==> config.mk <==
export PLATFORM = ihp-sg13g2
export DESIGN_NAME = mult_dispatcher_flat
export DESIGN_NICKNAME = d
export VERILOG_FILES = /design/src/rtl/mult_dispatcher_if.sv /design/src/rtl/mult_dispatcher.sv /design/src/flat_wrapper.sv
export SDC_FILE = /design/constraint.sdc
export NUM_CORES = 1
export LEC_CHECK = 0
export ABC_AREA = 1
export BUFFER_PORTS_ARGS = -buffer_cell sg13g2_buf_1
export CAP_MARGIN = 15
export CORE_MARGIN = 20
export CORE_UTILIZATION = 54
export DETAILED_ROUTE_END_ITERATION = 16
export PLACE_DENSITY_LB_ADDON = 0.12
export SLEW_MARGIN = 20
export SYNTH_ARGS = -nofsm -noshare
export SYNTH_HDL_FRONTEND = slang
export SYNTH_SLANG_ARGS = --single-unit
==> constraint.sdc <==
create_clock -name clk -period 2.4 [get_ports clk]
set_clock_uncertainty 0.1 [all_clocks]
set_input_delay 0.48 -clock clk [delete_from_list [all_inputs] [get_ports clk]]
set_output_delay 0.48 -clock clk [all_outputs]
set_load 0.02 [all_outputs]
==> src/rtl/mult_dispatcher_if.sv <==
// Bundle of upstream operand, multiplier and downstream result signals.
// The master modport is the dispatcher's view; the slave modport is the surrounding environment.
interface mult_dispatcher_if #(
  parameter int DEPTH = 4
);
  localparam int CW = $clog2(DEPTH) + 1;

  logic          in_valid;
  logic          in_ready;
  logic [15:0]   in_a;
  logic [15:0]   in_b;
  logic          mul_start;
  logic [15:0]   mul_in1;
  logic [15:0]   mul_in2;
  logic [31:0]   mul_out;
  logic          mul_done;
  logic          res_valid;
  logic          res_ready;
  logic [31:0]   res_data;
  logic          busy;
  logic          err;
  logic [CW-1:0] count;

  modport master (
    input  in_valid, in_a, in_b, mul_out, mul_done, res_ready,
    output in_ready, mul_start, mul_in1, mul_in2, res_valid, res_data, busy, err, count
  );

  modport slave (
    output in_valid, in_a, in_b, mul_out, mul_done, res_ready,
    input  in_ready, mul_start, mul_in1, mul_in2, res_valid, res_data, busy, err, count
  );
endinterface

==> src/rtl/mult_dispatcher.sv <==
// Queues operand pairs in a small FIFO and feeds them one at a time to an external
// multiplier, capturing each product and holding it until downstream accepts it.
module mult_dispatcher #(
  parameter int DEPTH   = 4,
  parameter int TIMEOUT = 64
) (
  input  logic clk,
  input  logic reset,
  mult_dispatcher_if.master bus
);
  localparam int AW = $clog2(DEPTH);
  localparam int CW = AW + 1;
  localparam int TW = $clog2(TIMEOUT);

  typedef enum logic [1:0] {IDLE, START, WAIT, HOLD} state_t;

  state_t          state_q, state_d;
  logic [15:0]     mem_a [DEPTH];
  logic [15:0]     mem_b [DEPTH];
  logic [AW-1:0]   wr_ptr, rd_ptr;
  logic [CW-1:0]   count_q;
  logic [15:0]     in1_q, in2_q;
  logic [31:0]     res_data_q;
  logic            res_valid_q;
  logic            err_q;
  logic            done_q;
  logic [TW-1:0]   tcnt_q;

  logic in_ready;
  logic push;
  logic pop;
  logic done_rise;
  logic timeout_hit;

  assign in_ready    = (count_q != CW'(DEPTH));
  assign push        = bus.in_valid && in_ready;
  assign pop         = (state_q == IDLE) && (count_q != '0);
  // Only a 0->1 transition counts, so a done level left over from the last op is ignored.
  assign done_rise   = bus.mul_done && !done_q;
  assign timeout_hit = (tcnt_q == TW'(TIMEOUT - 1));

  always_comb begin
    state_d = state_q;
    case (state_q)
      IDLE:    if (pop) state_d = START;
      START:   state_d = WAIT;
      WAIT: begin
        if (done_rise)        state_d = HOLD;
        else if (timeout_hit) state_d = IDLE;
      end
      HOLD:    if (bus.res_ready) state_d = IDLE;
      default: state_d = IDLE;
    endcase
  end

  // Storage is not reset; occupancy and pointers alone define what is valid.
  always_ff @(posedge clk) begin
    if (push) begin
      mem_a[wr_ptr] <= bus.in_a;
      mem_b[wr_ptr] <= bus.in_b;
    end
  end

  always_ff @(posedge clk or posedge reset) begin
    if (reset) begin
      state_q     <= IDLE;
      wr_ptr      <= '0;
      rd_ptr      <= '0;
      count_q     <= '0;
      in1_q       <= '0;
      in2_q       <= '0;
      res_data_q  <= '0;
      res_valid_q <= 1'b0;
      err_q       <= 1'b0;
      done_q      <= 1'b0;
      tcnt_q      <= '0;
    end else begin
      state_q <= state_d;
      done_q  <= bus.mul_done;

      if (push) wr_ptr <= wr_ptr + AW'(1);
      if (pop)  rd_ptr <= rd_ptr + AW'(1);
      case ({push, pop})
        2'b10:   count_q <= count_q + CW'(1);
        2'b01:   count_q <= count_q - CW'(1);
        default: count_q <= count_q;
      endcase

      if (pop) begin
        in1_q <= mem_a[rd_ptr];
        in2_q <= mem_b[rd_ptr];
      end

      if (state_q == START)
        tcnt_q <= '0;
      else if (state_q == WAIT && !done_rise && !timeout_hit)
        tcnt_q <= tcnt_q + TW'(1);

      if (state_q == WAIT && done_rise) begin
        res_data_q  <= bus.mul_out;
        res_valid_q <= 1'b1;
      end else if (state_q == HOLD && bus.res_ready) begin
        res_valid_q <= 1'b0;
      end

      if (state_q == WAIT && !done_rise && timeout_hit)
        err_q <= 1'b1;
    end
  end

  assign bus.in_ready  = in_ready;
  assign bus.mul_start = (state_q == START);
  assign bus.mul_in1   = in1_q;
  assign bus.mul_in2   = in2_q;
  assign bus.res_valid = res_valid_q;
  assign bus.res_data  = res_data_q;
  assign bus.busy      = (state_q != IDLE);
  assign bus.err       = err_q;
  assign bus.count     = count_q;
endmodule
==> src/flat_wrapper.sv <==
// flat-port wrapper written by rule: the top's interface ports become plain ports
module mult_dispatcher_flat 
#(
  parameter int DEPTH   = 4,
  parameter int TIMEOUT = 64
)
  (clk, reset, bus_in_valid, bus_in_a, bus_in_b, bus_mul_out, bus_mul_done, bus_res_ready, bus_in_ready, bus_mul_start, bus_mul_in1, bus_mul_in2, bus_res_valid, bus_res_data, bus_busy, bus_err, bus_count);
  mult_dispatcher_if #(.DEPTH(DEPTH)) bus_i ();
  input  logic clk;
  input  logic reset;
  input wire logic [$bits(bus_i.in_valid)-1:0] bus_in_valid;
  input wire logic [$bits(bus_i.in_a)-1:0] bus_in_a;
  input wire logic [$bits(bus_i.in_b)-1:0] bus_in_b;
  input wire logic [$bits(bus_i.mul_out)-1:0] bus_mul_out;
  input wire logic [$bits(bus_i.mul_done)-1:0] bus_mul_done;
  input wire logic [$bits(bus_i.res_ready)-1:0] bus_res_ready;
  output wire logic [$bits(bus_i.in_ready)-1:0] bus_in_ready;
  output wire logic [$bits(bus_i.mul_start)-1:0] bus_mul_start;
  output wire logic [$bits(bus_i.mul_in1)-1:0] bus_mul_in1;
  output wire logic [$bits(bus_i.mul_in2)-1:0] bus_mul_in2;
  output wire logic [$bits(bus_i.res_valid)-1:0] bus_res_valid;
  output wire logic [$bits(bus_i.res_data)-1:0] bus_res_data;
  output wire logic [$bits(bus_i.busy)-1:0] bus_busy;
  output wire logic [$bits(bus_i.err)-1:0] bus_err;
  output wire logic [$bits(bus_i.count)-1:0] bus_count;
  assign bus_i.in_valid = bus_in_valid;
  assign bus_i.in_a = bus_in_a;
  assign bus_i.in_b = bus_in_b;
  assign bus_i.mul_out = bus_mul_out;
  assign bus_i.mul_done = bus_mul_done;
  assign bus_i.res_ready = bus_res_ready;
  assign bus_in_ready = bus_i.in_ready;
  assign bus_mul_start = bus_i.mul_start;
  assign bus_mul_in1 = bus_i.mul_in1;
  assign bus_mul_in2 = bus_i.mul_in2;
  assign bus_res_valid = bus_i.res_valid;
  assign bus_res_data = bus_i.res_data;
  assign bus_busy = bus_i.busy;
  assign bus_err = bus_i.err;
  assign bus_count = bus_i.count;
  mult_dispatcher #(.DEPTH(DEPTH), .TIMEOUT(TIMEOUT)) u_core (.clk(clk), .reset(reset), .bus(bus_i));
endmodule
==> flow_summary_export.csv, run 1 <==
group,metric,value,unit
setup_path,r2r-end,"u_core.mem_a[0][7]$_DFFE_PP_",
cts,clock-sinks,210,
grt,grt_first_pass_wirelength,47100,um
sta,drv_fanout,0,
sta,slew_headroom,83.5,%
die,dieArea,0.0475,mm^2
yosys,synth_ff_type,"dfrbpq_1",
final_layout,final_util,65.6,%
setup_path,r2r_setup_slack,0.84,ns
sta,slew_viol_final,0,
cts,clock_latency,0.30,ns
grt,gr-usage-metal3,13.5,%
yosys,synthCells,911,
routing,wl_per_cell,23.6,um
routing,drcViolationCount,0,
routing,firstDrtPassIters,4,
yosys,synth_most_common_cell,"o21ai_1",
cts,clockBufferDepth,3,
die,pin_count,141,
yosys,ys_types,26,
setup_path,path_cells,"nor2_2 -> nand2_2 -> nand2_2 -> inv_2 -> nand3_1 -> buf_4 -> buf_1 -> o21ai_1",
cts,cts_hold_buf,0,
setup_path,reg2reg_depth,8,
setup_path,endpoint_kind,"flop",
yosys,synth_top_area_share,60.2,%
die,initial_core_util,55.4,%
sta,finalHoldViolations,0,
worst_hold_path,hold_depth,1,
worst_hold_path,min_to,"u_core.done_q$_DFF_PP0_",
yosys,synth_area_per_cell,18.8,um^2
final_layout,syn_to_final_growth,18.5,%
final_layout,num-fill-cells,1554,
setup_path,cp.arrival,1.63,ns
die,tap_cells,0,
pwr,internal-power,10.4,mW
pwr,total_power,14.1,mW
sta,min_period,1.56,ns
yosys,seq_area_frac_synth,60.2,%
setup_path,cp_slowest_stage_delay,0.35,ns
routing,vias,6817,
cts,tritoncts,"built",
grt,overflow,0,
pwr,power_density,694,mW/mm^2
final_layout,final_nets,1326,
job,max-cap-violations,0,
placed_design,place.gp.congestion,0.549,
sta,setup_viol_count_final,0,
yosys,netlist_area,0.0171,mm^2
setup_path,required,2.47,ns
grt,grt_pass1_vias,7202,
sta,fin_hold_ws,0.176,ns
setup_path,worst_setup_path_start_kind,"flop",
sta,fin_ws,0.840,ns
yosys,synthTopCellsByCount,"o21ai_1 (230), dfrbpq_1 (210), nand2_1 (150), inv_1 (80), mux2_1 (64)",
grt,use_metal2,20.0,%
yosys,synth.ff_latch_count,210,
grt,busiest_layer,"Metal2",
sta,tns,0,ns
sta,worst_pin_slew,0.413,ns
placed_design,dp_hpwl,22700,um
run_status,outcome,"finished, final reports clean",
pwr,seqPwrFrac,53.6,%
cts,ctsResizeCount,0,
grt,grt_max_degree,9,
die,core,0.0309,mm^2
routing,ant_nets,0,
yosys,yosys.area.top_type,"dfrbpq_1",
placed_design,dpl_worst_slack,0.625,ns
pwr,power_frac_clock,20.4,%
setup_path,slowest_stage,"nand3_1",
routing,wl,29600,um
pwr,comb_power_share,26.0,%
worst_hold_path,holdCritStartpoint,"bus_mul_done",
worst_hold_path,min_path_type,"input pin to flop",
setup_path,path_max_fanout,8,
pwr,irDropWorstVdd,12.1,mV
routing,viasPerCell,5.42,
cts,cts_buffers,32,
grt,track_usage,8.22,%
cts,clkTransAtPathRegs,0.03,ns
die,die_h,218,um
pwr,switchingPower,3.69,mW
sta,finalCritPeriodShare,65.0,%
routing,drtIter0Drc,240,
yosys,yosysWarnings,1,
setup_path,crit_type,"flop to flop",
final_layout,diodes,0,
cts,cts-root-buf,"buf_8",
cts,postCtsSetupRepairBufs,0,
placed_design,portBuffers,140,
cts,htree_levels,2,
grt,grt_antenna_before_repair,0,
final_layout,drive_above_1_share,4.61,%
sta,rsz0062_at_grt,"false",
die,die_w,218,um
die,rows,46,
grt,metal4_usage,0,%
setup_path,cp_common_cell,"nand2_2",
yosys,synth_area_leaders,"dfrbpq_1 (60%), o21ai_1 (12%), mux2_1 (6.8%), nand2_1 (6.4%), buf_8 (3.9%)",
pwr,swShare,26.3,%
pwr,p_leak,780,nW
sta,fmax,641,MHz
setup_path,rr_startpoint,"u_core.bus.count[0]$_DFFE_PP0P_",
layer usage:
| layer | up-vias | wire (um) |
|---|---|---|
| Metal4 | 0 | 259 |
| Metal5 | - | 0 |
| Metal1 | 3761 | - |
| Metal2 | 3000 | 15700 |
| Metal3 | 56 | 13600 |
placed cells by master (no fill, tap or decap), drive strengths merged:
cell type / instances
buf: 276
o21ai: 230
dfrbpq: 210
nand2: 157
tiehi: 128
inv: 82
mux2: 64
nor2: 43
a21oi: 37
nand3: 11
xnor2: 4
nor2b: 4
nand4: 3
nor3: 3
nand2b: 2
and3: 1
xor2: 1
and2: 1
area by class of cell:
| class | count | area (um^2) | share of cell area [%] |
|---|---|---|---|
| Inverter | 82 | 450 | 2.22 |
| Clock buffer | 34 | 1430 | 7.07 |
| Tie cell | 128 | 929 | 4.58 |
| Timing Repair Buffer | 242 | 1780 | 8.77 |
| Multi-Input combinational cell | 561 | 5390 | 26.6 |
| Sequential cell | 210 | 10300 | 50.7 |
critical path: cells and delay by family (launching register included):
kind            cells  cell delay [ns]
buf+inv             3             0.42
flops               1             0.22
simple gates        4             0.59
compound gates      1             0.10
how the worst max path moves through the flow:
stage	start	endpoint	cells after the start
2_1_floorplan	reset	u_core.bus.count[0]$_DFFE_PP0P_	1
3_3_place_gp	bus_in_valid	u_core.mem_a[0][7]$_DFFE_PP_	7
3_5_place_dp	bus_in_valid	u_core.mem_a[0][7]$_DFFE_PP_	7
4_1_cts	u_core.bus.count[0]$_DFFE_PP0P_	u_core.mem_a[0][7]$_DFFE_PP_	8
5_1_grt	u_core.bus.count[0]$_DFFE_PP0P_	u_core.mem_a[0][3]$_DFFE_PP_	8
6_report	u_core.bus.count[0]$_DFFE_PP0P_	u_core.mem_a[0][7]$_DFFE_PP_	8
through the flow:
stage	area (um^2)	std cells
finish	20300	1257
global route	20300	1257
CTS	20300	1257
detailed placement	18800	1223
global placement	18800	1223
floorplan	18000	1038
cells by family after synthesis:
kind of cell	after synthesis	share of synthesized area [%]
flip-flops	210	60.2
buffers and inverters	139	8.25
other	1	0.0424
multiplexers	64	6.79
AND/OR/NAND/NOR	225	10.2
AO/OA/AOI/OAI	267	14.2
XOR/XNOR	5	0.424
state kept, by name, summed over array words and instances, names as in the netlist:
| signal | cells |
|---|---|
| u_core.bus.count | 3 |
| u_core.bus.err | 1 |
| u_core.bus.mul_in1 | 16 |
| u_core.bus.mul_in2 | 16 |
| u_core.bus.res_data | 32 |
| u_core.bus.res_valid | 1 |
| u_core.done_q | 1 |
| u_core.mem_a | 64 |
| u_core.mem_b | 64 |
| u_core.rd_ptr | 2 |
| u_core.state_q | 2 |
| u_core.tcnt_q | 6 |
| u_core.wr_ptr | 2 |
power by group through the flow:
stage               clock (mW)  combinational [mW]  sequential, mW
floorplan                    0                2.58            7.76
finish                    2.87                3.66            7.53
CTS                       2.90                3.70            7.55
detailed placement           0                3.67            7.58
global route              3.02                4.13            7.67
global placement             0                3.60            7.55
Power figures use the tool's default switching activity.
==> inputs of run 2 (changes only) <==
--- a/config.mk
+++ b/config.mk
@@ -9,7 +9,7 @@
 export BUFFER_PORTS_ARGS = -buffer_cell sg13g2_buf_1
 export CAP_MARGIN = 15
 export CORE_MARGIN = 20
-export CORE_UTILIZATION = 54
+export CORE_UTILIZATION = 51
 export DETAILED_ROUTE_END_ITERATION = 16
 export PLACE_DENSITY_LB_ADDON = 0.12
 export SLEW_MARGIN = 20
==> constraint.sdc (replaced) <==
create_clock -name clk -period 1.4 [get_ports clk]
set_clock_uncertainty 0.1 [all_clocks]
set_input_delay 0.28 -clock clk [delete_from_list [all_inputs] [get_ports clk]]
set_output_delay 0.28 -clock clk [all_outputs]
set_load 0.02 [all_outputs]
==> run 2 against run 1 <==
  * First-iteration DRC count down 2.1%
  * Global-route usage shrank 0.40 points
  * Critical path depth down 1
  * Cell count is 1.1% higher
  * Setup slack lost 0.76 ns
  * Core utilization fell by 2.0 points
  * Combinational power up 78%
  * Sequential share of layout area down 0.97 points
  * Total power increased by 73%
  * Clock power is 72% higher
  * Routed wire length is 0.83% lower
  * Critical endpoint is now u_core.bus.res_data[20]$_DFFE_PP0P_
  * Largest power group unchanged
==> flow_summary_export.csv, run 2 (same netlist as run 1, synthesis figures left out) <==
group,metric,value,unit
run_status,outcome,"finished, final reports clean",
routing,ant_nets,0,
setup_path,cp_common_cell,"buf_1",
die,rows,47,
cts,tritoncts,"built",
sta,finalHoldViolations,0,
sta,worst_pin_slew,0.249,ns
sta,fin_ws,0.0781,ns
grt,grt_antenna_before_repair,0,
final_layout,num-fill-cells,1683,
sta,rsz0062_at_grt,"false",
setup_path,path_cells,"dlygate4sd3_1 -> buf_1 -> nor2b_1 -> nand2_1 -> buf_1 -> buf_2 -> mux2_1",
cts,clock_latency,0.30,ns
routing,drtIter0Drc,235,
grt,overflow,0,
final_layout,final_cells,1271,
setup_path,rr_startpoint,"u_core.rd_ptr[0]$_DFFE_PP0P_",
worst_hold_path,hold_depth,2,
setup_path,reg2reg_depth,8,
sta,fin_hold_ws,0.0717,ns
sta,setup_viol_count_final,0,
setup_path,cp.arrival,1.40,ns
placed_design,dp_cells,1235,
setup_path,r2r-end,"u_core.bus.mul_in1[7]$_DFFE_PP0P_",
setup_path,endpoint_kind,"flop",
placed_design,dpl_worst_slack,0.0372,ns
setup_path,r2r_setup_slack,0.12,ns
sta,drv_fanout,0,
cts,cts_buffers,32,
final_layout,final_nets,1340,
sta,slew_viol_final,0,
cts,cts-root-buf,"buf_8",
pwr,irDropWorstVdd,21.3,mV
pwr,p_leak,860,nW
final_layout,final_cell_mix,"o21ai_1 (230), dfrbpq_1 (210), buf_1 (196)",
die,dieArea,0.0498,mm^2
pwr,power_density,1180,mW/mm^2
sta,finalCritPeriodShare,94.4,%
routing,vias,6813,
setup_path,path_max_fanout,8,
routing,viasPerCell,5.36,
die,core,0.0325,mm^2
job,max-cap-violations,0,
sta,slew_headroom,90.1,%
cts,clockBufferDepth,3,
final_layout,layout_commonest_cell,"o21ai_1",
routing,firstDrtPassIters,4,
die,tap_cells,0,
setup_path,cp_slowest_stage_delay,0.35,ns
cts,clkTransAtPathRegs,0.03,ns
setup_path,slowest_stage,"dlygate4sd3_1",
placed_design,dp_hpwl,22900,um
grt,grt_max_degree,9,
final_layout,diodes,0,
routing,wl_per_cell,23.1,um
setup_path,required,1.48,ns
die,die_h,223,um
worst_hold_path,holdCritStartpoint,"bus_mul_out[19]",
grt,track_usage,7.81,%
grt,grt_first_pass_wirelength,46500,um
routing,drcViolationCount,0,
die,die_w,223,um
final_layout,syn_to_final_growth,20.9,%
sta,fmax,756,MHz
die,initial_core_util,52.6,%
final_layout,drive_above_1_share,8.58,%
worst_hold_path,min_to,"u_core.bus.res_data[19]$_DFFE_PP0P_",
die,pin_count,141,
placed_design,place.gp.congestion,0.479,
placed_design,dpl_cell_area,0.0192,mm^2
worst_hold_path,min_path_type,"input pin to flop",
setup_path,worst_setup_path_start_kind,"input pin",
cts,htree_levels,2,
cts,clock-sinks,210,
final_layout,fin_area,0.0207,mm^2
grt,grt_pass1_vias,7345,
sta,min_period,1.32,ns
sta,tns,0,ns
setup_path,crit_type,"input pin to flop",
placed_design,portBuffers,140,
routing,wl,29400,um
[run 2: changes by cell type in the layout (fill, tap and decap cells not counted), sizes merged]
cell | previous run | this run
dlygate4sd3 | 0 | 1
buf | 276 | 289
[run 2: what timing repair did]
| action | 4_1_cts | 5_1_grt |
|---|---|---|
| hold buffers | 1 | 0 |
| setup buffers | 0 | 1 |
| setup endpoints to repair | 0 | 35 |
| hold endpoints to repair | 1 | 0 |
| gates resized for setup | 0 | 6 |
[run 2: per-stage QoR]
stage          total power, mW  util [%]
6_report                  24.4      63.6
5_1_grt                   25.7      63.6
4_1_cts                   24.5      63.5
3_5_place_dp              19.5      59.1
3_3_place_gp              19.4      59.0
2_1_floorplan             17.7         -
[run 2: cell type report]
| type | instances | area [um^2] | share of cell area (%) |
|---|---|---|---|
| tie | 128 | 929 | 4.49 |
| clock buffer | 34 | 1430 | 6.94 |
| timing repair buffer | 256 | 2170 | 10.5 |
| multi-input combinational | 561 | 5390 | 26.1 |
| inverter | 82 | 452 | 2.19 |
| sequential | 210 | 10300 | 49.8 |
[run 2: power breakdown]
part           switching (mW)  internal [mW]
clock network            1.69           3.25
registers               0.891           12.0
logic                    3.74           2.77
total                    6.32           18.0
[run 2: critical path: cells and delay by family]
family                 cells  cell delay [ns]
buffers and inverters      4             0.70
AND/OR/NAND/NOR            2             0.25
multiplexers               1             0.16
[run 2: how the worst max path moves through the flow]
stage                                     from                                  end  slack (ns)  cells after the start
6_report                          bus_mul_done  u_core.bus.res_data[20]$_DFFE_PP0P_        0.08                      7
5_1_grt        u_core.bus.count[0]$_DFFE_PP0P_         u_core.mem_a[0][9]$_DFFE_PP_      0.0004                      9
4_1_cts        u_core.bus.count[0]$_DFFE_PP0P_         u_core.mem_b[2][9]$_DFFE_PP_        0.02                      8
3_5_place_dp   u_core.bus.count[0]$_DFFE_PP0P_         u_core.mem_b[2][9]$_DFFE_PP_        0.04                      8
3_3_place_gp                      bus_in_valid         u_core.mem_b[2][8]$_DFFE_PP_        0.06                      7
2_1_floorplan                            reset      u_core.bus.count[0]$_DFFE_PP0P_         0.1                      1
[run 2: per-layer routing]
metal | vias to the layer above | global-route usage (%) | routed length [um]
Metal1 | 3770 | - | -
Metal2 | 2986 | 18.2 | 15300
Metal3 | 57 | 13.5 | 13800
Metal4 | 0 | 0.0712 | 293
Metal5 | - | 0 | 0
==> inputs of run 3 (changes only) <==
--- a/config.mk
+++ b/config.mk
@@ -6,12 +6,12 @@
 export NUM_CORES = 1
 export LEC_CHECK = 0
 export ABC_AREA = 1
-export BUFFER_PORTS_ARGS = -buffer_cell sg13g2_buf_1
 export CAP_MARGIN = 15
 export CORE_MARGIN = 20
-export CORE_UTILIZATION = 51
+export CORE_UTILIZATION = 54
 export DETAILED_ROUTE_END_ITERATION = 16
-export PLACE_DENSITY_LB_ADDON = 0.12
+export DONT_BUFFER_PORTS = 1
+export PLACE_DENSITY = 0.76
 export SLEW_MARGIN = 20
 export SYNTH_ARGS = -nofsm -noshare
 export SYNTH_HDL_FRONTEND = slang
==> constraint.sdc (replaced) <==
create_clock -name clk -period 1.2 [get_ports clk]
set_clock_uncertainty 0.1 [all_clocks]
set_input_delay 0.24 -clock clk [delete_from_list [all_inputs] [get_ports clk]]
set_output_delay 0.24 -clock clk [all_outputs]
set_load 0.02 [all_outputs]
==> run 3 against run 2 <==
  * Combinational power increased by 6.5%
  * Cell count fell by 6.1%
  * Critical path depth up 2
==> flow_summary_export.csv, run 3 (same netlist as run 1, synthesis figures left out) <==
group,metric,value,unit
run_status,outcome,"finished, final reports clean",
placed_design,portBuffers,0,
setup_path,cp_slowest_stage_delay,0.20,ns
setup_path,required,1.28,ns
pwr,irDropWorstVdd,18.7,mV
final_layout,final_util,66.7,%
sta,min_period,1.16,ns
grt,grt_max_degree,9,
final_layout,diodes,0,
sta,fmax,865,MHz
grt,overflow,0,
cts,clock_latency,0.30,ns
sta,finalHoldViolations,0,
final_layout,syn_to_final_growth,20.4,%
cts,htree_levels,2,
cts,clockBufferDepth,3,
routing,wl_per_cell,26.6,um
routing,wl,31700,um
final_layout,final_cell_mix,"o21ai_1 (230), dfrbpq_1 (208), nand2_1 (149)",
routing,viasPerCell,5.66,
die,die_w,218,um
placed_design,dp_hpwl,22900,um
die,initial_core_util,55.4,%
job,max-cap-violations,0,
setup_path,r2r-end,"u_core.tcnt_q[4]$_DFFE_PP0P_",
setup_path,reg2reg_depth,9,
worst_hold_path,holdCritStartpoint,"bus_in_a[11]",
setup_path,slowest_stage,"dfrbpq_1",
grt,grt_pass1_vias,6957,
routing,vias,6756,
grt,grt_first_pass_wirelength,49300,um
final_layout,final_nets,1263,
routing,drcViolationCount,0,
routing,firstDrtPassIters,4,
setup_path,path_max_fanout,5,
die,dieArea,0.0475,mm^2
setup_path,crit_type,"flop to flop",
die,core,0.0309,mm^2
sta,rsz0062_at_grt,"true",
sta,drv_fanout,0,
pwr,p_leak,802,nW
setup_path,rr_startpoint,"u_core.tcnt_q[1]$_DFFE_PP0P_",
routing,drtIter0Drc,249,
sta,slew_headroom,89.9,%
setup_path,critPathBufInv,3,
cts,tritoncts,"built",
die,tap_cells,0,
routing,ant_nets,0,
worst_hold_path,hold_depth,2,
sta,worst_pin_slew,0.253,ns
cts,cts-root-buf,"buf_8",
grt,grt_antenna_before_repair,0,
placed_design,place.gp.congestion,0.569,
cts,clock-sinks,210,
sta,finalCritPeriodShare,96.3,%
die,die_h,218,um
sta,setup_viol_count_final,0,
cts,cts_buffers,32,
setup_path,path_delay_family,"simple AND/OR/NAND/NOR gates",
final_layout,layout_commonest_cell,"o21ai_1",
setup_path,cp.arrival,1.23,ns
setup_path,worst_setup_path_start_kind,"flop",
pwr,total_power,28.6,mW
cts,clkTransAtPathRegs,0.03,ns
setup_path,endpoint_kind,"flop",
grt,track_usage,8.79,%
die,rows,46,
setup_path,path_cells,"nand2_2 -> nor3_2 -> buf_1 -> buf_1 -> inv_1 -> nor2b_1 -> nor2b_1 -> o21ai_1 -> nand2_1",
pwr,power_density,1390,mW/mm^2
setup_path,r2r_setup_slack,0.04,ns
sta,slew_viol_final,0,
worst_hold_path,min_to,"u_core.mem_a[0][11]$_DFFE_PP_",
die,pin_count,141,
final_layout,drive_above_1_share,9.88,%
worst_hold_path,min_path_type,"input pin to flop",
-- run 3: changes by cell type in the layout (fill, tap and decap cells not counted), sizes merged --
cell,previous run,this run
dlygate4sd3,1,38
buf,289,175
-- run 3: routing by layer --
metal	up-vias	share of wire [%]	GRT usage, %	wire length, um
Metal3	100	44	13.9	14000
Metal4	0	1.4	0	449
Metal1	3628	-	-	-
Metal5	-	0	0	0
Metal2	3028	54	22.2	17300
-- run 3: cell type report --
class                      instances  area, um^2
multi-input combinational        561        5410
tie                              128         929
fill                            1410       10300
sequential                       210       10300
clock buffer                      34        1430
inverter                          82         459
timing repair buffer             179        2070
-- run 3: how the worst max path moves through the flow --
| stage | start | to | slack (ns) | cells after the start |
|---|---|---|---|---|
| after CTS | u_core.state_q[1]$_DFFE_PP0P_ | u_core.bus.mul_in2[10]$_DFFE_PP0P_ | 0.008 | 6 |
| final | u_core.tcnt_q[1]$_DFFE_PP0P_ | u_core.tcnt_q[4]$_DFFE_PP0P_ | 0.04 | 9 |
| after global placement | u_core.rd_ptr[0]$_DFFE_PP0P_ | u_core.bus.mul_in1[11]$_DFFE_PP0P_ | 0.02 | 6 |
| after detailed placement | u_core.rd_ptr[0]$_DFFE_PP0P_ | u_core.bus.mul_in1[11]$_DFFE_PP0P_ | -0.0008 | 6 |
| after floorplan | u_core.bus.count[0]$_DFFE_PP0P_ | u_core.mem_a[0][0]$_DFFE_PP_ | 0.04 | 8 |
| after global routing | u_core.tcnt_q[1]$_DFFE_PP0P_ | u_core.tcnt_q[4]$_DFFE_PP0P_ | -0.04 | 9 |
-- run 3: per-stage QoR --
| stage | cell area (um^2) | hold slack [ns] | TNS (ns) | cells | setup WS (ns) |
|---|---|---|---|---|---|
| 2_1_floorplan | 18000 | 0.160 | 0 | 1038 | 0.0409 |
| 3_3_place_gp | 18200 | 0.173 | 0 | 1104 | 0.0185 |
| 3_5_place_dp | 18200 | 0.173 | -0.000840 | 1104 | -0.000840 |
| 4_1_cts | 20300 | 0.000782 | 0 | 1175 | 0.00812 |
| 5_1_grt | 20600 | 0.000775 | -0.127 | 1194 | -0.0420 |
| 6_report | 20600 | 0.00876 | 0 | 1194 | 0.0443 |
-- run 3: worst register-to-register path, stage delays in order, from the launching register on --
cell and delay (ns):
dfrbpq_1 0.20, nand2_2 0.09, nor3_2 0.12, buf_1 0.12, buf_1 0.08, inv_1 0.04
nor2b_1 0.10, nor2b_1 0.07, o21ai_1 0.05, nand2_1 0.06
-- run 3: where the power goes --
group	internal (mW)	switching [mW]
Sequential	14.0	1.90
Combinational	3.24	3.69
Clock	3.79	1.97
-- run 3: timing repair --
| action | 4_1_cts | 5_1_grt |
|---|---|---|
| resized for setup | 2 | 31 |
| pin swaps | 1 | 12 |
| setup buffers | 0 | 18 |
| hold buffers | 37 | 1 |
| hold endpoints to repair | 41 | 3 |
| setup endpoints to repair | 1 | 90 |
